The PDK used here is ASAP7 with modified .lib files: the timing, capacitance and power values were changed, while the .lef, .gds and wire RC files are unchanged. All results below are for the modified .lib, and differ from what the original PDK gives.

`config.mk`:
```
export PLATFORM = asap7
export DESIGN_NAME = sdram_arbiter_flat
export DESIGN_NICKNAME = d
export VERILOG_FILES = /design/src/rtl/sdram_arbiter_if.sv /design/src/rtl/sdram_arbiter.sv /design/src/flat_wrapper.sv
export SDC_FILE = /design/constraint.sdc
export NUM_CORES = 1
export LEC_CHECK = 0
export ABC_AREA = 0
export BUFFER_PORTS_ARGS = -buffer_cell BUFx2_ASAP7_75t_R
export CAP_MARGIN = 10
export CORE_MARGIN = 1.5
export CORE_UTILIZATION = 55
export CORNER = TC
export DETAILED_ROUTE_END_ITERATION = 8
export PLACE_DENSITY = 0.87
export SLEW_MARGIN = 20
export SYNTH_ARGS = -nofsm -noshare
export SYNTH_HDL_FRONTEND = slang
export SYNTH_SLANG_ARGS = --single-unit
export TC_NLDM_LIB_FILES = /design/modified/asap7sc7p5t_AO_RVT_TT_nldm_211120.lib /design/modified/asap7sc7p5t_INVBUF_RVT_TT_nldm_220122.lib /design/modified/asap7sc7p5t_OA_RVT_TT_nldm_211120.lib /design/modified/asap7sc7p5t_SIMPLE_RVT_TT_nldm_211120.lib /design/modified/asap7sc7p5t_SEQ_RVT_TT_nldm_220123.lib
```
`constraint.sdc`:
```
# times in ps, capacitances in fF
create_clock -name clk -period 495 [get_ports clk]
set_clock_uncertainty 10 [all_clocks]
set_input_delay 49.5 -clock clk [delete_from_list [all_inputs] [get_ports clk]]
set_output_delay 49.5 -clock clk [all_outputs]
set_load 3 [all_outputs]
```
`src/rtl/sdram_arbiter_if.sv`:
```
// Requester-side bus of the SDRAM arbiter: per-port level request, one-cycle ack, shared read data.
interface sdram_arbiter_if #(
  parameter int unsigned NPORTS = 3,
  parameter int unsigned AW     = 25
);
  logic [NPORTS-1:0]    req;
  logic [NPORTS-1:0]    we;
  logic [NPORTS-1:0]    word;
  logic [NPORTS*AW-1:0] addr;
  logic [NPORTS*16-1:0] wdata;
  logic [NPORTS-1:0]    ack;
  logic [15:0]          rdata;
  logic [1:0]           grant_id;

  // Requesters drive the request fields and observe completion.
  modport master (
    output req, we, word, addr, wdata,
    input  ack, rdata, grant_id
  );

  // The arbiter consumes requests and reports completion.
  modport slave (
    input  req, we, word, addr, wdata,
    output ack, rdata, grant_id
  );
endinterface

```
`src/rtl/sdram_arbiter.sv`:
```
// Serialises NPORTS requesters onto one edge-triggered SDRAM controller port.
// Each access walks IDLE -> ISSUE -> WAIT -> DONE so rd/wr always present a fresh edge.
module sdram_arbiter #(
  parameter int unsigned NPORTS = 3,
  parameter int unsigned PRIO0  = 1,
  parameter int unsigned AW     = 25
) (
  input  logic          clk,
  input  logic          init_n,
  sdram_arbiter_if.slave bus,
  output logic [AW-1:0] sd_addr,
  output logic [15:0]   sd_din,
  output logic          sd_word,
  output logic          sd_rd,
  output logic          sd_wr,
  input  logic [15:0]   sd_dout,
  input  logic          sd_busy
);

  localparam int unsigned MAXP = 4;

  localparam logic [1:0] S_IDLE  = 2'd0;
  localparam logic [1:0] S_ISSUE = 2'd1;
  localparam logic [1:0] S_WAIT  = 2'd2;
  localparam logic [1:0] S_DONE  = 2'd3;

  logic [1:0]        state, state_nxt;
  logic [1:0]        rr, rr_nxt;
  logic [1:0]        grant, grant_nxt;
  logic [NPORTS-1:0] ack, ack_nxt;
  logic [15:0]       rdata, rdata_nxt;
  logic              op_wr, op_wr_nxt;
  logic [AW-1:0]     sd_addr_nxt;
  logic [15:0]       sd_din_nxt;
  logic              sd_word_nxt, sd_rd_nxt, sd_wr_nxt;

  logic [MAXP-1:0]   req_p, we_p, word_p;
  logic [AW-1:0]     addr_a  [MAXP];
  logic [15:0]       wdata_a [MAXP];

  logic [1:0]        win, cand;
  logic              win_vld, prio_hit;

  assign bus.ack      = ack;
  assign bus.rdata    = rdata;
  assign bus.grant_id = grant;

  // Unpack the flat per-port request fields into small indexable arrays.
  always_comb begin
    req_p  = MAXP'(bus.req);
    we_p   = MAXP'(bus.we);
    word_p = MAXP'(bus.word);
    for (int i = 0; i < int'(MAXP); i++) begin
      addr_a[i]  = '0;
      wdata_a[i] = '0;
    end
    for (int i = 0; i < int'(NPORTS); i++) begin
      addr_a[i]  = bus.addr[i*AW +: AW];
      wdata_a[i] = bus.wdata[i*16 +: 16];
    end
  end

  // Winner selection: optional absolute priority for port 0, else round-robin from rr+1.
  always_comb begin
    win      = '0;
    cand     = '0;
    win_vld  = 1'b0;
    prio_hit = 1'b0;
    if ((PRIO0 != 0) && req_p[0]) begin
      win_vld  = 1'b1;
      prio_hit = 1'b1;
    end else begin
      for (int k = 1; k <= int'(NPORTS); k++) begin
        cand = 2'((int'(rr) + k) % int'(NPORTS));
        if (!win_vld && req_p[cand]) begin
          win     = cand;
          win_vld = 1'b1;
        end
      end
    end
  end

  // Next-state and next-output logic; every registered output holds by default.
  always_comb begin
    state_nxt   = state;
    rr_nxt      = rr;
    grant_nxt   = grant;
    ack_nxt     = '0;
    rdata_nxt   = rdata;
    op_wr_nxt   = op_wr;
    sd_addr_nxt = sd_addr;
    sd_din_nxt  = sd_din;
    sd_word_nxt = sd_word;
    sd_rd_nxt   = sd_rd;
    sd_wr_nxt   = sd_wr;
    case (state)
      S_IDLE: begin
        if (win_vld) begin
          sd_addr_nxt = addr_a[win];
          sd_din_nxt  = wdata_a[win];
          sd_word_nxt = word_p[win];
          sd_wr_nxt   = we_p[win];
          sd_rd_nxt   = !we_p[win];
          op_wr_nxt   = we_p[win];
          grant_nxt   = win;
          if (!prio_hit) rr_nxt = win;
          state_nxt   = S_ISSUE;
        end
      end
      S_ISSUE: begin
        if (sd_busy) begin
          sd_rd_nxt = 1'b0;
          sd_wr_nxt = 1'b0;
          state_nxt = S_WAIT;
        end
      end
      S_WAIT: begin
        if (!sd_busy) begin
          ack_nxt = NPORTS'(1) << grant;
          if (!op_wr) rdata_nxt = sd_dout;
          state_nxt = S_DONE;
        end
      end
      default: begin
        state_nxt = S_IDLE;
      end
    endcase
  end

  // State and registered outputs; reset abandons any transfer in flight.
  always_ff @(posedge clk or negedge init_n) begin
    if (!init_n) begin
      state   <= S_IDLE;
      rr      <= '0;
      grant   <= '0;
      ack     <= '0;
      rdata   <= '0;
      op_wr   <= 1'b0;
      sd_addr <= '0;
      sd_din  <= '0;
      sd_word <= 1'b0;
      sd_rd   <= 1'b0;
      sd_wr   <= 1'b0;
    end else begin
      state   <= state_nxt;
      rr      <= rr_nxt;
      grant   <= grant_nxt;
      ack     <= ack_nxt;
      rdata   <= rdata_nxt;
      op_wr   <= op_wr_nxt;
      sd_addr <= sd_addr_nxt;
      sd_din  <= sd_din_nxt;
      sd_word <= sd_word_nxt;
      sd_rd   <= sd_rd_nxt;
      sd_wr   <= sd_wr_nxt;
    end
  end

endmodule
```
`src/flat_wrapper.sv`:
```
// flat-port wrapper written by rule: the top's interface ports become plain ports
module sdram_arbiter_flat 
#(
  parameter int unsigned NPORTS = 3,
  parameter int unsigned PRIO0  = 1,
  parameter int unsigned AW     = 25
)
  (clk, init_n, sd_addr, sd_din, sd_word, sd_rd, sd_wr, sd_dout, sd_busy, bus_req, bus_we, bus_word, bus_addr, bus_wdata, bus_ack, bus_rdata, bus_grant_id);
  sdram_arbiter_if #(.NPORTS(NPORTS), .AW(AW)) bus_i ();
  input  logic clk;
  input  logic init_n;
  output logic [AW-1:0] sd_addr;
  output logic [15:0] sd_din;
  output logic sd_word;
  output logic sd_rd;
  output logic sd_wr;
  input  logic [15:0] sd_dout;
  input  logic sd_busy;
  input wire logic [$bits(bus_i.req)-1:0] bus_req;
  input wire logic [$bits(bus_i.we)-1:0] bus_we;
  input wire logic [$bits(bus_i.word)-1:0] bus_word;
  input wire logic [$bits(bus_i.addr)-1:0] bus_addr;
  input wire logic [$bits(bus_i.wdata)-1:0] bus_wdata;
  output wire logic [$bits(bus_i.ack)-1:0] bus_ack;
  output wire logic [$bits(bus_i.rdata)-1:0] bus_rdata;
  output wire logic [$bits(bus_i.grant_id)-1:0] bus_grant_id;
  assign bus_i.req = bus_req;
  assign bus_i.we = bus_we;
  assign bus_i.word = bus_word;
  assign bus_i.addr = bus_addr;
  assign bus_i.wdata = bus_wdata;
  assign bus_ack = bus_i.ack;
  assign bus_rdata = bus_i.rdata;
  assign bus_grant_id = bus_i.grant_id;
  sdram_arbiter #(.NPORTS(NPORTS), .PRIO0(PRIO0), .AW(AW)) u_core (.clk(clk), .init_n(init_n), .bus(bus_i), .sd_addr(sd_addr), .sd_din(sd_din), .sd_word(sd_word), .sd_rd(sd_rd), .sd_wr(sd_wr), .sd_dout(sd_dout), .sd_busy(sd_busy));
endmodule
```
`asap7_excerpts/config.mk`:
```
# From asap7/config.mk (excerpt)
# The design's config.mk overrides what is set with ?=.
export DONT_USE_CELLS          = *x1p*_ASAP7* *xp*_ASAP7*
export DONT_USE_CELLS          += SDF* ICG*
export IO_PLACER_H             ?= M4
export IO_PLACER_V             ?= M5
export PLACE_DENSITY ?= 0.60
export MIN_ROUTING_LAYER       ?= M2
export MIN_CLK_ROUTING_LAYER   ?= M4
export MAX_ROUTING_LAYER       ?= M7
```
`asap7_excerpts/tech.lef`:
```
# From asap7/lef/asap7_tech_1x_201209.lef (excerpt)
LAYER M2
  TYPE ROUTING ;
  DIRECTION HORIZONTAL ;
  WIDTH 0.018 ;
  PITCH 0.045 0.036 ;
END M2
LAYER M3
  TYPE ROUTING ;
  DIRECTION VERTICAL ;
  PITCH 0.036 ;
  WIDTH 0.018 ;
END M3
LAYER M4
  TYPE ROUTING ;
  DIRECTION HORIZONTAL ;
  PITCH 0.048 ;
  WIDTH 0.024 ;
END M4
LAYER M5
  TYPE ROUTING ;
  DIRECTION VERTICAL ;
  PITCH 0.048 ;
  WIDTH 0.024 ;
END M5
LAYER M6
  TYPE ROUTING ;
  DIRECTION HORIZONTAL ;
  PITCH 0.064 ;
  WIDTH 0.032 ;
END M6
LAYER M7
  TYPE ROUTING ;
  DIRECTION VERTICAL ;
  PITCH 0.064 ;
  WIDTH 0.032 ;
  TYPE ROUTING ;
  DIRECTION VERTICAL ;
END M7
# From asap7/lef/asap7sc7p5t_28_R_1x_220121a.lef (excerpt)
SITE asap7sc7p5t
  CLASS CORE ;
  SIZE 0.054 BY 0.270 ;
END asap7sc7p5t
```
`asap7_excerpts/setRC.tcl`:
```
# From asap7/setRC.tcl (excerpt)
# Resistance in kohm and capacitance in fF, per um of wire. Final timing uses extracted values instead.
set_layer_rc -layer M2 -resistance 4.62311E-02 -capacitance 1.84542E-01
set_layer_rc -layer M3 -resistance 3.63251E-02 -capacitance 1.53955E-01
set_layer_rc -layer M4 -resistance 2.03083E-02 -capacitance 1.89434E-01
set_layer_rc -layer M5 -resistance 1.93005E-02 -capacitance 1.71593E-01
set_layer_rc -layer M6 -resistance 1.18619E-02 -capacitance 1.76146E-01
set_layer_rc -layer M7 -resistance 1.25311E-02 -capacitance 1.47030E-01
set_wire_rc -signal -resistance 3.23151E-02 -capacitance 1.73323E-01
set_wire_rc -clock -resistance 5.13971E-02 -capacitance 1.44549E-01
```
`asap7_excerpts/modified/cells.lib`:
```
/* Modified .lib (not the original ASAP7 values) */
/* An excerpt, not the whole library; the values are the modified ones that the flow read. It holds,
   for a selection of cell families, the type with the most instances after synthesis (run 1). It
   also covers part of the worst setup path after layout (run 1). Some of that path's arcs have
   their delay table, with only the index points near the path's slews and loads. Of an arc's
   conditions, only those that set its delay on the path are kept. Further tables are examples, with
   their first few index points only. All files have the units and conditions of the first. Other
   cells, attributes and tables are omitted. */
/* /design/modified/asap7sc7p5t_AO_RVT_TT_nldm_211120.lib (modified) */
library (asap7sc7p5t_AO_RVT_TT_nldm_211120) {
  delay_model : table_lookup;
  capacitive_load_unit (1,ff);
  leakage_power_unit : "1pW";
  time_unit : "1ps";
  voltage_unit : "1V";
  nom_voltage : 0.7;
  lu_table_template (delay_template_7x7_x1) {
    variable_1 : input_net_transition;
    variable_2 : total_output_net_capacitance;
  }
  power_lut_template (power_template_7x7_x1) {
    variable_1 : input_transition_time;
    variable_2 : total_output_net_capacitance;
  }
  cell (AO21x1_ASAP7_75t_R) {
    area : 0.08748;
    leakage_power () {
      value : 135.893;
    }
    pin (Y) {
      direction : output;
      function : "(A1 * A2) + (B)";
      timing () {
        related_pin : "A1";
        timing_sense : positive_unate;
        timing_type : combinational;
        cell_rise (delay_template_7x7_x1) {
          index_1 ("5, 10, 20");
          index_2 ("0.72, 1.44, 2.88");
          values ( \
            "12.6214, 15.0986, 19.6001", \
            "13.46, 15.9361, 20.4334", \
            "15.0005, 17.4792, 21.9856" \
          );
        }
      }
      internal_power () {
        related_pin : "B";
        when : "(!A1 * !A2)";
        rise_power (power_template_7x7_x1) {
          index_1 ("5, 10");
          index_2 ("0.72, 1.44, 2.88");
          values ( \
            "0.0869219, 0.0904084, 0.0932627", \
            "0.0833443, 0.0866338, 0.0895931" \
          );
        }
      }
    }
    pin (A1) {
      direction : input;
      capacitance : 0.572706;
      rise_capacitance : 0.572706;
      fall_capacitance : 0.563903;
    }
    pin (A2) {
      direction : input;
      capacitance : 0.587121;
      rise_capacitance : 0.587121;
      fall_capacitance : 0.586698;
    }
    pin (B) {
      direction : input;
      capacitance : 0.587859;
      rise_capacitance : 0.581445;
      fall_capacitance : 0.587859;
    }
  }
}
/* /design/modified/asap7sc7p5t_INVBUF_RVT_TT_nldm_220122.lib (modified) */
library (asap7sc7p5t_INVBUF_RVT_TT_nldm_211120) {
  lu_table_template (delay_template_7x7_x1) {
    variable_1 : input_net_transition;
    variable_2 : total_output_net_capacitance;
  }
  cell (BUFx2_ASAP7_75t_R) {
    area : 0.0729;
    leakage_power () {
      value : 107.777;
    }
    pin (Y) {
      direction : output;
      function : "A";
    }
    pin (A) {
      direction : input;
      capacitance : 0.587707;
      rise_capacitance : 0.587707;
      fall_capacitance : 0.587653;
    }
  }
  cell (BUFx6f_ASAP7_75t_R) {
    area : 0.1458;
    pin (Y) {
      direction : output;
      function : "A";
      timing () {
        related_pin : "A";
        timing_sense : positive_unate;
        timing_type : combinational;
        cell_rise (delay_template_7x7_x1) {
          index_1 ("40, 80, 160, 320");
          index_2 ("23.04, 46.08, 92.16");
          values ( \
            "45.7706, 63.723, 99.5323", \
            "53.8886, 71.8844, 107.629", \
            "64.8464, 82.7567, 118.564", \
            "79.3491, 97.1622, 132.817" \
          );
        }
      }
    }
    pin (A) {
      direction : input;
      capacitance : 1.32316;
      rise_capacitance : 1.32186;
      fall_capacitance : 1.32316;
    }
  }
  cell (INVx1_ASAP7_75t_R) {
    area : 0.04374;
    leakage_power () {
      value : 37.8575;
    }
    pin (Y) {
      direction : output;
      function : "!A";
      timing () {
        related_pin : "A";
        timing_sense : negative_unate;
        timing_type : combinational;
        cell_rise (delay_template_7x7_x1) {
          index_1 ("5, 10, 20");
          index_2 ("0.72, 1.44, 2.88");
          values ( \
            "5.31851, 7.57776, 11.9931", \
            "6.69851, 8.94424, 13.3309", \
            "8.92676, 11.7568, 16.2967" \
          );
        }
      }
    }
    pin (A) {
      direction : input;
      capacitance : 0.743914;
      rise_capacitance : 0.743914;
      fall_capacitance : 0.743576;
    }
  }
}
/* /design/modified/asap7sc7p5t_OA_RVT_TT_nldm_211120.lib (modified) */
library (asap7sc7p5t_OA_RVT_TT_nldm_211120) {
  lu_table_template (delay_template_7x7_x1) {
    variable_1 : input_net_transition;
    variable_2 : total_output_net_capacitance;
  }
  power_lut_template (power_template_7x7_x1) {
    variable_1 : input_transition_time;
    variable_2 : total_output_net_capacitance;
  }
  cell (OA21x2_ASAP7_75t_R) {
    area : 0.10206;
    pin (Y) {
      direction : output;
      function : "(A1 * B) + (A2 * B)";
      timing () {
        related_pin : "B";
        timing_sense : positive_unate;
        timing_type : combinational;
        when : "(A1 * !A2)";
        cell_rise (delay_template_7x7_x1) {
          index_1 ("10, 20");
          index_2 ("1.44, 2.88");
          values ( \
            "27.0734, 31.4111", \
            "29.7742, 34.1049" \
          );
        }
      }
    }
    pin (A1) {
      direction : input;
      capacitance : 0.582418;
      rise_capacitance : 0.574502;
      fall_capacitance : 0.582418;
    }
    pin (A2) {
      direction : input;
      capacitance : 0.614136;
      rise_capacitance : 0.61312;
      fall_capacitance : 0.614136;
    }
    pin (B) {
      direction : input;
      capacitance : 0.601287;
      rise_capacitance : 0.601287;
      fall_capacitance : 0.593367;
    }
  }
  cell (OA31x2_ASAP7_75t_R) {
    area : 0.2187;
    leakage_power () {
      value : 141.43;
    }
    pin (Y) {
      direction : output;
      function : "(A1 * B1) + (A2 * B1) + (A3 * B1)";
      timing () {
        related_pin : "A1";
        timing_sense : positive_unate;
        timing_type : combinational;
        cell_rise (delay_template_7x7_x1) {
          index_1 ("80, 160");
          index_2 ("1.44, 2.88");
          values ( \
            "57.6535, 62.4425", \
            "74.4008, 79.504" \
          );
        }
      }
      internal_power () {
        related_pin : "B1";
        when : "(!A1 * !A2 * A3)";
        rise_power (power_template_7x7_x1) {
          index_1 ("5, 10");
          index_2 ("1.44, 2.88, 5.76");
          values ( \
            "0.233819, 0.242549, 0.253576", \
            "0.230543, 0.239504, 0.250454" \
          );
        }
      }
    }
    pin (A1) {
      direction : input;
      capacitance : 0.925844;
      rise_capacitance : 0.908841;
      fall_capacitance : 0.925844;
    }
    pin (A2) {
      direction : input;
      capacitance : 0.930633;
      rise_capacitance : 0.915333;
      fall_capacitance : 0.930633;
    }
    pin (A3) {
      direction : input;
      capacitance : 1.11682;
      rise_capacitance : 1.11682;
      fall_capacitance : 1.11528;
    }
    pin (B1) {
      direction : input;
      capacitance : 0.52689;
      rise_capacitance : 0.52689;
      fall_capacitance : 0.518751;
    }
  }
}
/* /design/modified/asap7sc7p5t_SIMPLE_RVT_TT_nldm_211120.lib (modified) */
library (asap7sc7p5t_SIMPLE_RVT_TT_nldm_211120) {
  lu_table_template (delay_template_7x7_x1) {
    variable_1 : input_net_transition;
    variable_2 : total_output_net_capacitance;
  }
  cell (AND2x2_ASAP7_75t_R) {
    area : 0.08748;
    leakage_power () {
      value : 166.262;
    }
    pin (Y) {
      direction : output;
      function : "(A * B)";
      timing () {
        related_pin : "A";
        timing_sense : positive_unate;
        timing_type : combinational;
        cell_fall (delay_template_7x7_x1) {
          index_1 ("40, 80");
          index_2 ("1.44, 2.88, 5.76, 11.52");
          values ( \
            "34.9456, 38.4353, 44.2438, 54.8878", \
            "45.7905, 49.5376, 55.6315, 66.4141" \
          );
        }
      }
    }
    pin (A) {
      direction : input;
      capacitance : 0.526825;
      rise_capacitance : 0.526825;
      fall_capacitance : 0.512412;
    }
    pin (B) {
      direction : input;
      capacitance : 0.573691;
      rise_capacitance : 0.573367;
      fall_capacitance : 0.573691;
    }
  }
  cell (NAND2x1_ASAP7_75t_R) {
    area : 0.08748;
    leakage_power () {
      value : 72.076;
    }
    pin (Y) {
      direction : output;
      function : "(!A) + (!B)";
    }
    pin (A) {
      direction : input;
      capacitance : 1.34665;
      rise_capacitance : 1.34665;
      fall_capacitance : 1.2974;
    }
    pin (B) {
      direction : input;
      capacitance : 1.34685;
      rise_capacitance : 1.34483;
      fall_capacitance : 1.34685;
    }
  }
  cell (NAND2x2_ASAP7_75t_R) {
    area : 0.1458;
    pin (Y) {
      direction : output;
      function : "(!A) + (!B)";
      timing () {
        related_pin : "B";
        timing_sense : negative_unate;
        timing_type : combinational;
        cell_rise (delay_template_7x7_x1) {
          index_1 ("20, 40");
          index_2 ("11.52, 23.04, 46.08");
          values ( \
            "28.1654, 47.051, 84.5313", \
            "34.4497, 53.1643, 90.5149" \
          );
        }
      }
    }
    pin (A) {
      direction : input;
      capacitance : 2.61399;
      rise_capacitance : 2.61399;
      fall_capacitance : 2.51265;
    }
    pin (B) {
      direction : input;
      capacitance : 2.77375;
      rise_capacitance : 2.77187;
      fall_capacitance : 2.77375;
    }
  }
  cell (NOR2x1_ASAP7_75t_R) {
    area : 0.08748;
    leakage_power () {
      value : 75.4978;
    }
    pin (Y) {
      direction : output;
      function : "(!A * !B)";
      timing () {
        related_pin : "A";
        timing_sense : negative_unate;
        timing_type : combinational;
        cell_rise (delay_template_7x7_x1) {
          index_1 ("5, 10, 20");
          index_2 ("0.72, 1.44");
          values ( \
            "7.50189, 9.76969", \
            "8.71725, 11.003", \
            "10.6469, 13.1903" \
          );
        }
      }
    }
    pin (A) {
      direction : input;
      capacitance : 0.971319;
      rise_capacitance : 0.934831;
      fall_capacitance : 0.971319;
    }
    pin (B) {
      direction : input;
      capacitance : 0.986665;
      rise_capacitance : 0.986665;
      fall_capacitance : 0.984269;
    }
  }
  cell (OR3x1_ASAP7_75t_R) {
    area : 0.08748;
    leakage_power () {
      value : 140.277;
    }
    pin (Y) {
      direction : output;
      function : "(A) + (B) + (C)";
      timing () {
        related_pin : "A";
        timing_sense : positive_unate;
        timing_type : combinational;
        cell_rise (delay_template_7x7_x1) {
          index_1 ("5, 10");
          index_2 ("0.72, 1.44");
          values ( \
            "10.2446, 12.601", \
            "11.5349, 13.8869" \
          );
        }
      }
    }
    pin (A) {
      direction : input;
      capacitance : 0.591509;
      rise_capacitance : 0.591509;
      fall_capacitance : 0.589412;
    }
    pin (B) {
      direction : input;
      capacitance : 0.553062;
      rise_capacitance : 0.541743;
      fall_capacitance : 0.553062;
    }
    pin (C) {
      direction : input;
      capacitance : 0.553348;
      rise_capacitance : 0.540973;
      fall_capacitance : 0.553348;
    }
  }
  cell (TIEHIx1_ASAP7_75t_R) {
    area : 0.04374;
    leakage_power () {
      value : 0.613783;
    }
    pin (H) {
      direction : output;
      function : "1";
    }
  }
}
/* /design/modified/asap7sc7p5t_SEQ_RVT_TT_nldm_220123.lib (modified) */
library (asap7sc7p5t_SEQ_RVT_TT_nldm_220123) {
  lu_table_template (delay_template_7x7) {
    variable_1 : input_net_transition;
    variable_2 : total_output_net_capacitance;
  }
  power_lut_template (passive_power_template_7x1) {
    variable_1 : input_transition_time;
  }
  cell (DFFASRHQNx1_ASAP7_75t_R) {
    area : 0.37908;
    leakage_power () {
      value : 239.501;
    }
    pin (QN) {
      direction : output;
      function : "IQN";
      timing () {
        related_pin : "CLK";
        timing_sense : non_unate;
        timing_type : rising_edge;
        cell_fall (delay_template_7x7) {
          index_1 ("20, 40");
          index_2 ("2.88, 5.76, 11.52");
          values ( \
            "56.3988, 66.8754, 83.74", \
            "60.8196, 71.2993, 88.1759" \
          );
        }
      }
    }
    pin (CLK) {
      direction : input;
      capacitance : 0.546221;
      rise_capacitance : 0.546221;
      fall_capacitance : 0.544093;
      internal_power () {
        when : "(!D * !RESETN * !SETN * !QN)";
        rise_power (passive_power_template_7x1) {
          index_1 ("5, 10");
          values ( \
            "0.403191, 0.398803" \
          );
        }
      }
    }
    pin (D) {
      direction : input;
      capacitance : 0.662781;
      rise_capacitance : 0.662781;
      fall_capacitance : 0.659331;
    }
    pin (RESETN) {
      direction : input;
      capacitance : 0.872952;
      rise_capacitance : 0.872952;
      fall_capacitance : 0.870042;
    }
    pin (SETN) {
      direction : input;
      capacitance : 1.27375;
      rise_capacitance : 1.27114;
      fall_capacitance : 1.27375;
    }
    ff (IQN,IQNN) {
      clear : "!SETN";
      clocked_on : "CLK";
      next_state : "!D";
      preset : "!RESETN";
    }
  }
}
```
Results with the modified .lib:
### Use of the excerpt's cells after synthesis (run 1)

Instances and area:

| library cell | count | area (µm²) |
|---|---|---|
| AO21x1 | 106 | 9.273 |
| INVx1 | 72 | 3.149 |
| DFFASRHQNx1 | 70 | 26.536 |
| BUFx2 | 49 | 3.572 |
| OR3x1 | 46 | 4.024 |
| OA31x2 | 43 | 9.404 |
| OA21x2 | 43 | 4.389 |
| NOR2x1 | 18 | 1.575 |
| AND2x2 | 5 | 0.437 |
| NAND2x1 | 3 | 0.262 |
| BUFx6f | 1 | 0.146 |
| NAND2x2 | 1 | 0.146 |
| TIEHIx1 | 1 | 0.044 |
| other types (11) | 65 | 8.311 |
| all cells | 523 | 71.267 |

### Slew, load and delay along the final worst setup path (run 1)

With extracted wires. A load is pins plus wire; the timer also models wire resistance, so a delay can differ from the table's value at that load.

| launch | value |
|---|---|
| path kind | register to register |
| clock arrival at the launching flip-flop | 77.4 ps |

Arcs:

| library cell | arc | edges | input wire delay (ps) | slew at the input (ps) | load (fF) | cell delay (ps) |
|---|---|---|---|---|---|---|
| DFFASRHQNx1 | CLK to QN | rise to fall | 0.0 | 32.0 | 5.87 | 69.7 |
| AND2x2 | A to Y | fall to fall | 0.4 | 45.7 | 3.73 | 41.6 |
| NAND2x2 | B to Y | fall to rise | 0.4 | 20.4 | 19.70 | 40.1 |
| BUFx6f | A to Y | rise to rise | 1.3 | 81.7 | 43.28 | 63.9 |
| OA31x2 | A1 to Y | rise to rise | 11.3 | 94.6 | 1.18 | 59.8 |
| OA21x2 | B to Y | rise to rise | 0.2 | 16.5 | 1.15 | 27.9 |

| end of the path | value |
|---|---|
| data arrival time | 394.1 ps |
| required time | 548.7 ps |
| slack | 154.7 ps |

Results with the modified .lib:
==> results of run 1 <==
==> routing by layer <==
metal	wire length [um]	track usage, %	share of wire [%]	up-vias
M5	197	7.36	9.2	2
M7	0	0	0	-
M2	622	25.8	29	3428
M3	1040	24.3	48	697
M4	289	2.91	13	176
M6	0	0	0	0
M1	-	-	-	2380
==> logic make-up (layout without fill, tap and decap cells) <==
group,Yosys count,in the layout
other,1,70
AO/OA/AOI/OAI,244,244
flip-flops,70,70
AND/OR/NAND/NOR,79,79
buffers and inverters,129,352
==> power by group through the flow <==
stage / Combinational, mW / Sequential, mW / Clock, mW
5_1_grt: 0.770 / 0.485 / 0.124
6_report: 0.743 / 0.481 / 0.119
2_1_floorplan: 0.617 / 0.483 / 0
4_1_cts: 0.740 / 0.481 / 0.119
3_3_place_gp: 0.721 / 0.488 / 0
3_5_place_dp: 0.732 / 0.490 / 0
==> area by class of cell <==
type / instances / area, um^2
multi-input cells: 323 / 36.3
fillers: 609 / 33.0
flip-flops and latches: 70 / 26.5
repair buffers: 264 / 19.6
inverters: 72 / 3.15
tie cells: 70 / 3.06
well taps: 82 / 2.39
clock buffers: 9 / 0.919
clock inverters: 7 / 0.583
==> flip-flops by register name, summed over array words and instances (netlist names) <==
signal / cells
u_core.bus.rdata: 16
u_core.sd_wr: 1
u_core.op_wr: 1
u_core.bus.ack: 3
u_core.sd_din: 16
u_core.bus.grant_id: 2
u_core.rr: 2
u_core.state: 2
u_core.sd_addr: 25
u_core.sd_word: 1
u_core.sd_rd: 1
==> critical path, cell delays in order (launching register included) <==
cell and delay (ps):
DFFASRHQNx1 70, AND2x2 42, NAND2x2 40, BUFx6f 64
OA31x2 60, OA21x2 28
==> stage by stage <==
step / instance area [um^2] / hold WS (ps) / setup WS (ps)
2_1_floorplan: 74.3 / 23.0 / 222
3_3_place_gp: 88.3 / 42.4 / 126
3_5_place_dp: 88.3 / 44.0 / 124
4_1_cts: 92.3 / 1.67 / 161
5_1_grt: 92.5 / 0.0387 / 145
6_report: 92.5 / 3.84 / 155
==> cells in the mapped netlist <==
cell,count
AND4x1,4
AND2x2,5
NAND2x2,1
AND3x1,2
AO211x2,1
BUFx4f,1
NOR2x1,18
AO221x1,1
AO32x1,43
BUFx3,1
OA21x2,43
AOI21x1,2
OA211x2,2
TIEHIx1,1
INVx1,72
OR3x1,46
OA31x2,43
OAI21x1,3
AO21x1,106
BUFx12f,5
BUFx2,49
BUFx6f,1
DFFASRHQNx1,70
NAND2x1,3
==> final timing paths <==
kind | startpoint | endpoint | depth (start not counted)
worst min-delay path | bus_addr[23] | u_core.sd_addr[23] | 3
worst max register to register | u_core.state[0] | u_core.sd_addr[10] | 5
min in group asynchronous | init_n | u_core.sd_addr[2] | 2
max in group asynchronous | init_n | u_core.sd_addr[12] | 3
worst min register to register | u_core.rr[1] | u_core.rr[1] | 1
worst max-delay path | u_core.state[0] | u_core.sd_addr[10] | 5
==> what timing repair did <==
| action | 4_1_cts | 5_1_grt |
|---|---|---|
| hold buffers | 34 | 3 |
| endpoints found under the hold margin | 18 | 4 |
| gates resized for setup | 0 | 0 |
==> impl_metrics.toml, run 1 <==
[cts]
cts_setup_buffers = 0
clkTransAtPathRegs_ps = 34
clk-insertion-delay-late_ps = 77
clock_path_buffers = 2
htreeDepth = 3
numCtsBuffers = 9
cts_tree = "built"
root_buffer = "BUFx4"
cts.sinks = 70

[worst_setup_path]
cp_data_arrival_time_ps = 394
regToRegSetupSlack_ps = 155
endpoint_kind = "register"
crit_required_ps = 549
cp-start-kind = "register"
worstPathMaxFanout = 48
worstSetupPathType = "register to register"

[power_and_ir_drop]
pwr-share-clk_pct = 8.9
power.density_nw_per_um2 = 14500
vdd_drop_max_mv = 4.94
p_int_mw = 0.873
combPwrFrac_pct = 55.3
finalPower_mw = 1.34
p_leak_nw = 54.1
pwr-share-seq_pct = 35.8
swShare_pct = 35.0
power_switching_mw = 0.470

[timing]
fmax_ghz = 2.94
setup_violations = 0
drv_slew = 0
rsz0062_at_grt = "false"
fin_crit_sh_pct = 68.8
min_period_ps = 340
hold_viol = 0
slew_headroom_pct = 29.4
fin_setup_tns_ps = 0
tightest_slew_ps = 226

[synth]
synthAdderAreaFrac_pct = 0
synth.avg_cell_area_um2 = 0.136
yosys-top-cells-area = "DFFASRHQNx1 (37%), OA31x2 (13%), AO21x1 (13%)"
synth.largest_area_cell = "DFFASRHQNx1"
synthCells = 523
synth_comb_area_leader = "compound AO/OA/AOI/OAI gates"
ys_seq_elements = 70
synth_top_area_share_pct = 37.2
synth_compound_area_share_pct = 41.1
synth-seq-area-share_pct = 37.2
post_synth_and_or_nand_nor_area_fraction_pct = 9.86
ys.warnings.count = 1
synth_cell_types = 24
synthesis.area_um2 = 71.3
synth_xor_area_share_pct = 0

[final_layout]
final_common_cell = "BUFx2"
nets = 961
mostFrequentLayoutCells = "BUFx2 (251), AO21x1 (106), INVx1 (72)"
drive_above_1_share_pct = 46.0
synthToLayoutAreaGrowth_pct = 29.8
layout.cells.non_filler = 897
final_util_pct = 73.7
num_antenna_cells = 0

[route]
vias = 6683
drc_errors = 0
routed_wl_um = 2150
viasPerCell = 7.45
dr.pass1.iters = 4
drtIter0Drc = 252
wl_per_cell_um = 2.39
ant_nets = 0

[die]
coreArea_um2 = 126
ios = 216
die_w_um = 14.4
dieArea_um2 = 207
start_util_pct = 56.8
rows = 41
die_y_um = 14.4

[global_routing]
gr-total-overflow = 0
first_global_vias = 6160
grt_pass1_wl_um = 3250
grt_use_total_pct = 12.2
grt_max_degree = 50

[placement]
gp_congestion = 0.552
io_buffers = 215
dp_cells = 844
hpwl_um = 1520

[job]
maxCapViolations = 0

[worst_hold_path]
worstHoldPathType = "primary input to register"

[status]
status = "finished clean"
(Power assumes the default switching activity.)
==> run 2: changes to the inputs <==
--- a/config.mk
+++ b/config.mk
@@ -9,10 +9,10 @@
 export BUFFER_PORTS_ARGS = -buffer_cell BUFx2_ASAP7_75t_R
 export CAP_MARGIN = 10
 export CORE_MARGIN = 1.5
-export CORE_UTILIZATION = 55
+export CORE_UTILIZATION = 46
 export CORNER = TC
 export DETAILED_ROUTE_END_ITERATION = 8
-export PLACE_DENSITY = 0.87
+export PLACE_DENSITY = 0.78
 export SLEW_MARGIN = 20
 export SYNTH_ARGS = -nofsm -noshare
 export SYNTH_HDL_FRONTEND = slang
==> constraint.sdc (replaced) <==
# times in ps, capacitances in fF
create_clock -name clk -period 288 [get_ports clk]
set_clock_uncertainty 10 [all_clocks]
set_input_delay 28.8 -clock clk [delete_from_list [all_inputs] [get_ports clk]]
set_output_delay 28.8 -clock clk [all_outputs]
set_load 3 [all_outputs]
Results with the modified .lib:
==> impl_metrics.toml, run 2 (synthesis gave the netlist of run 1 again) <==
[power_and_ir_drop]
power.density_nw_per_um2 = 23000
power_switching_mw = 0.863
pwr-share-clk_pct = 8.9
vdd_drop_max_mv = 6.63
finalPower_mw = 2.45
pwr-share-seq_pct = 33.5
swShare_pct = 35.2
p_int_mw = 1.59
combPwrFrac_pct = 57.6
p_leak_nw = 65.1

[final_layout]
synthToLayoutAreaGrowth_pct = 49.3
nets = 1131
final_util_pct = 70.5
top_regs = "u_core.sd_addr x25, u_core.bus.rdata x16, u_core.sd_din x16"
fill_cells = 687
drive_above_1_share_pct = 55.3
layout.cells.non_filler = 1075
largest_register_ffs = 25
num_antenna_cells = 0
mostFrequentLayoutCells = "BUFx2 (404), AO21x1 (106), INVx1 (72)"
multiInputGateArea_um2 = 36.3
finalInstanceArea_um2 = 106
final_common_cell = "BUFx2"
largest-register = "u_core.sd_addr"
regArea_um2 = 26.5

[timing]
slew_headroom_pct = 47.5
fmax_ghz = 3.51
fin_crit_sh_pct = 98.9
drv_slew = 0
fin_ws_ps = 3.09
rsz0062_at_grt = "false"
tightest_slew_ps = 168
hold_viol = 0
setup_violations = 0
timing.hold.ws_ps = 4.11
min_period_ps = 285
fin_setup_tns_ps = 0

[cts]
clkTransAtPathRegs_ps = 34
clk-insertion-delay-late_ps = 78
htreeDepth = 3
root_buffer = "BUFx4"
numCtsBuffers = 9
cts_resized = 0
cts.sinks = 70
clock_path_buffers = 2
cts_tree = "built"

[route]
drc_errors = 0
drtIter0Drc = 291
dr.pass1.iters = 4
routed_wl_um = 2470
wl_per_cell_um = 2.30
viasPerCell = 7.10
vias = 7637
ant_nets = 0

[global_routing]
gr-total-overflow = 0
first_global_vias = 7058
grt_use_total_pct = 11.7
grt_max_degree = 46
grt_pass1_wl_um = 3600

[worst_setup_path]
crit_path_cell_trace = "AND2x2, BUFx3, AO21x1, OA31x2, OA21x2"
cp-start-kind = "register"
worstSetupPathType = "register to register"
r2r_start = "u_core.state[1]"
worstPathMaxFanout = 44
cp_data_arrival_time_ps = 339
endpoint_kind = "register"
cpPeakStageDelay_ps = 67
reg2reg_to = "u_core.sd_addr[15]"
crit_required_ps = 342
rr_worst_depth = 5
regToRegSetupSlack_ps = 3
cp_slowest_cell = "BUFx3"

[worst_hold_path]
holdPathEnd = "u_core.sd_addr[3]"
hp-start = "bus_addr[3]"
worstHoldPathType = "primary input to register"
hold_depth = 4

[die]
ios = 216
die_w_um = 15.4
coreArea_um2 = 151
die_y_um = 15.4
start_util_pct = 47.2
dieArea_um2 = 239
rows = 45

[placement]
place_ws_ps = 15.3
dp_cells = 869
gp_congestion = 0.561
hpwl_um = 1590
io_buffers = 215
placed_area_um2 = 90.7

[job]
maxCapViolations = 0

[status]
status = "finished clean"
## run 2: changes by cell type in the layout (fill, tap and decap cells not counted)
cell | previous run | this run
INVx5 | 2 | 4
BUFx2 | 251 | 404
INVx4 | 2 | 1
BUFx6f | 2 | 14
INVx3 | 2 | 1
BUFx3 | 11 | 16
INVx2 | 1 | 0
CKINVDCx5p33 | 0 | 1
## run 2: worst max-delay path by stage
stage | startpoint | to | slack, ps | depth (start not counted)
floorplan | u_core.state[0] | u_core.sd_addr[0] | 21 | 7
global placement | u_core.state[1] | u_core.bus.grant_id[1] | 20 | 5
detailed placement | bus_req[1] | u_core.sd_din[7] | 15 | 7
CTS | u_core.state[0] | u_core.sd_rd | 7 | 6
global route | u_core.state[0] | u_core.sd_rd | 2 | 6
finish | u_core.state[1] | u_core.sd_addr[15] | 3 | 5
## run 2: metal layers
layer	global-route usage [%]	wire [um]
M4	2.79	324
M2	22.8	692
M6	0	0
M5	6.64	204
M7	0	0
M3	24.8	1250
## run 2: power by group through the flow
stage	Sequential [mW]	Clock (mW)	Combinational, mW
2_1_floorplan	0.830	0	1.06
3_3_place_gp	0.834	0	1.29
3_5_place_dp	0.837	0	1.31
4_1_cts	0.820	0.220	1.38
5_1_grt	0.827	0.227	1.45
6_report	0.822	0.218	1.41
## run 2: layout make-up
cell class                 count  share of cell area (%)
clock buffer                   9                   0.863
clock inverter                 7                   0.836
inverter                      72                    2.96
multi-input combinational    323                    34.1
sequential                    70                    24.9
tap                           90                    2.47
tie                           70                    2.88
timing repair buffer         434                    30.9
## run 2: repair_timing
item | 4_1_cts | 5_1_grt
setup buffers | 0 | 0
hold endpoints to repair | 93 | 29
hold buffers | 151 | 39
## run 2: critical path, delay by kind of cell (launching register included)
family / cells / cell delay [ps]
DFF: 1 / 51
buffers and inverters: 1 / 67
AOI/OAI and AO/OA: 3 / 87
and+or+nand+nor: 1 / 32
==> run 3: changes to the inputs <==
--- a/config.mk
+++ b/config.mk
@@ -12,7 +12,7 @@
 export CORE_UTILIZATION = 46
 export CORNER = TC
 export DETAILED_ROUTE_END_ITERATION = 8
-export PLACE_DENSITY = 0.78
+export PLACE_DENSITY = 0.8
 export SLEW_MARGIN = 20
 export SYNTH_ARGS = -nofsm -noshare
 export SYNTH_HDL_FRONTEND = slang
==> constraint.sdc (replaced) <==
# times in ps, capacitances in fF
create_clock -name clk -period 260 [get_ports clk]
set_clock_uncertainty 10 [all_clocks]
set_input_delay 26 -clock clk [delete_from_list [all_inputs] [get_ports clk]]
set_output_delay 26 -clock clk [all_outputs]
set_load 3 [all_outputs]
Results with the modified .lib:
==> impl_metrics.toml, run 3 (synthesis gave the netlist of run 1 again) <==
[power_and_ir_drop]
power.density_nw_per_um2 = 24900
p_leak_nw = 68.2
finalPower_mw = 2.72
vdd_drop_max_mv = 6.04

[final_layout]
largest-register = "u_core.sd_addr"
regArea_um2 = 26.5
top_regs = "u_core.sd_addr x25, u_core.bus.rdata x16, u_core.sd_din x16"
num_antenna_cells = 0
drive_above_1_share_pct = 56.7
nets = 1163
fill_cells = 639
synthToLayoutAreaGrowth_pct = 53.2
largest_register_ffs = 25
multiInputGateArea_um2 = 36.4
final_common_cell = "BUFx2"
mostFrequentLayoutCells = "BUFx2 (432), AO21x1 (106), INVx1 (72)"

[cts]
htreeDepth = 3
root_buffer = "BUFx4"
clkTransAtPathRegs_ps = 31
cts.sinks = 70
clock_path_buffers = 2
cts_setup_buffers = 0
cts_tree = "built"
numCtsBuffers = 9
clk-insertion-delay-late_ps = 78

[die]
coreArea_um2 = 151
die_w_um = 15.4
ios = 216
die_y_um = 15.4
dieArea_um2 = 239
start_util_pct = 47.2
rows = 45

[placement]
hpwl_um = 1640
place_ws_ps = 5.27
io_buffers = 215
gp_congestion = 0.575

[status]
status = "finished clean"

[route]
wl_m4_um = 347
dr.pass1.iters = 4
ant_nets = 0
drtIter0Drc = 282
routed_wl_um = 2650
wl_per_cell_um = 2.39
wl_m3_um = 1330
viasPerCell = 7.21
drc_errors = 0
wirelength_m2_um = 709
vias = 7987

[job]
maxCapViolations = 0

[worst_setup_path]
crit_buf_inv = 2
cp-start-kind = "register"
crit_path_cell_trace = "AND2x4, BUFx10, AO21x1, OA31x2, OA21x2, BUFx2"
endpoint_kind = "register"
cp_slowest_cell = "DFFASRHQNx1"
critPathTopFamily = "compound AO/OA/AOI/OAI gates"
crit_required_ps = 315
worstSetupPathType = "register to register"
cpPeakStageDelay_ps = 53
cp_data_arrival_time_ps = 309
worstPathMaxFanout = 44

[global_routing]
grt_pass1_wl_um = 3850
grt_use_total_pct = 12.5
gr-total-overflow = 0
grt_max_degree = 46
first_global_vias = 7349

[timing]
slew_headroom_pct = 55.5
min_period_ps = 254
tightest_slew_ps = 143
rsz0062_at_grt = "false"
setup_violations = 0
fin_crit_sh_pct = 97.7
fin_ws_ps = 6.10
hold_viol = 0
fin_setup_tns_ps = 0
drv_slew = 0
timing.hold.ws_ps = 4.74
fmax_ghz = 3.94

[worst_hold_path]
worstHoldPathType = "primary input to register"
==> run 3: changes by cell type in the layout (fill, tap and decap cells not counted), sizes merged <==
| cell | delta |
|---|---|
| BUF | +33 |
| CKINVDC | -1 |
==> run 3: per-layer routing <==
| layer | track usage [%] | vias up | part of all wire, % |
|---|---|---|---|
| M1 | - | 2784 | - |
| M6 | 0 | 0 | 0.038 |
| M5 | 7.55 | 4 | 9.7 |
| M2 | 24.3 | 4021 | 27 |
| M3 | 26.2 | 946 | 50 |
| M4 | 2.81 | 232 | 13 |
| M7 | 0 | - | 0 |
==> run 3: cell type report <==
class                   instances  area share (%)
clock buffers                  10           0.948
clock inverters                 6           0.494
inverters                      72            2.88
multi-input cells             323            33.3
flip-flops and latches         70            24.3
well taps                      90            2.40
tie cells                      70            2.80
repair buffers                466            32.9
==> run 3: what timing repair did <==
item,CTS,global route
resized for setup,0,3
setup endpoints to repair,0,3
hold buffers,179,39
hold endpoints to repair,91,33
==> run 3: worst min-delay path: stages <==
cell and delay, ps:
BUFx2 19, BUFx2 21, AO32x1 14, OA21x2 26
==> run 3: final timing paths <==
check | start | endpoint | slack (ps) | depth (start not counted)
worst min register to register | u_core.rr[1] | u_core.rr[1] | 43 | 1
worst max-delay path | u_core.state[1] | u_core.sd_addr[20] | 6 | 6
min in group asynchronous | init_n | u_core.bus.rdata[13] | 7 | 4
worst max register to register | u_core.state[1] | u_core.sd_addr[20] | 6 | 6
max in group asynchronous | init_n | u_core.sd_addr[7] | 164 | 4
worst min-delay path | bus_addr[40] | u_core.sd_addr[15] | 5 | 4
==> run 3: through the flow <==
stage	utilization (%)	std cells	cell area, um^2
after floorplan	-	592	74.3
final	72.3	1107	109
after CTS	70.3	1068	106
after global routing	72.3	1107	109
after detailed placement	60.6	873	91.5
after global placement	60.6	873	91.5
==> run 3: where the power goes <==
part           total [mW]  switching, mW  internal, mW
logic                1.57          0.727         0.843
clock network       0.237          0.149        0.0882
registers           0.916         0.0834         0.832
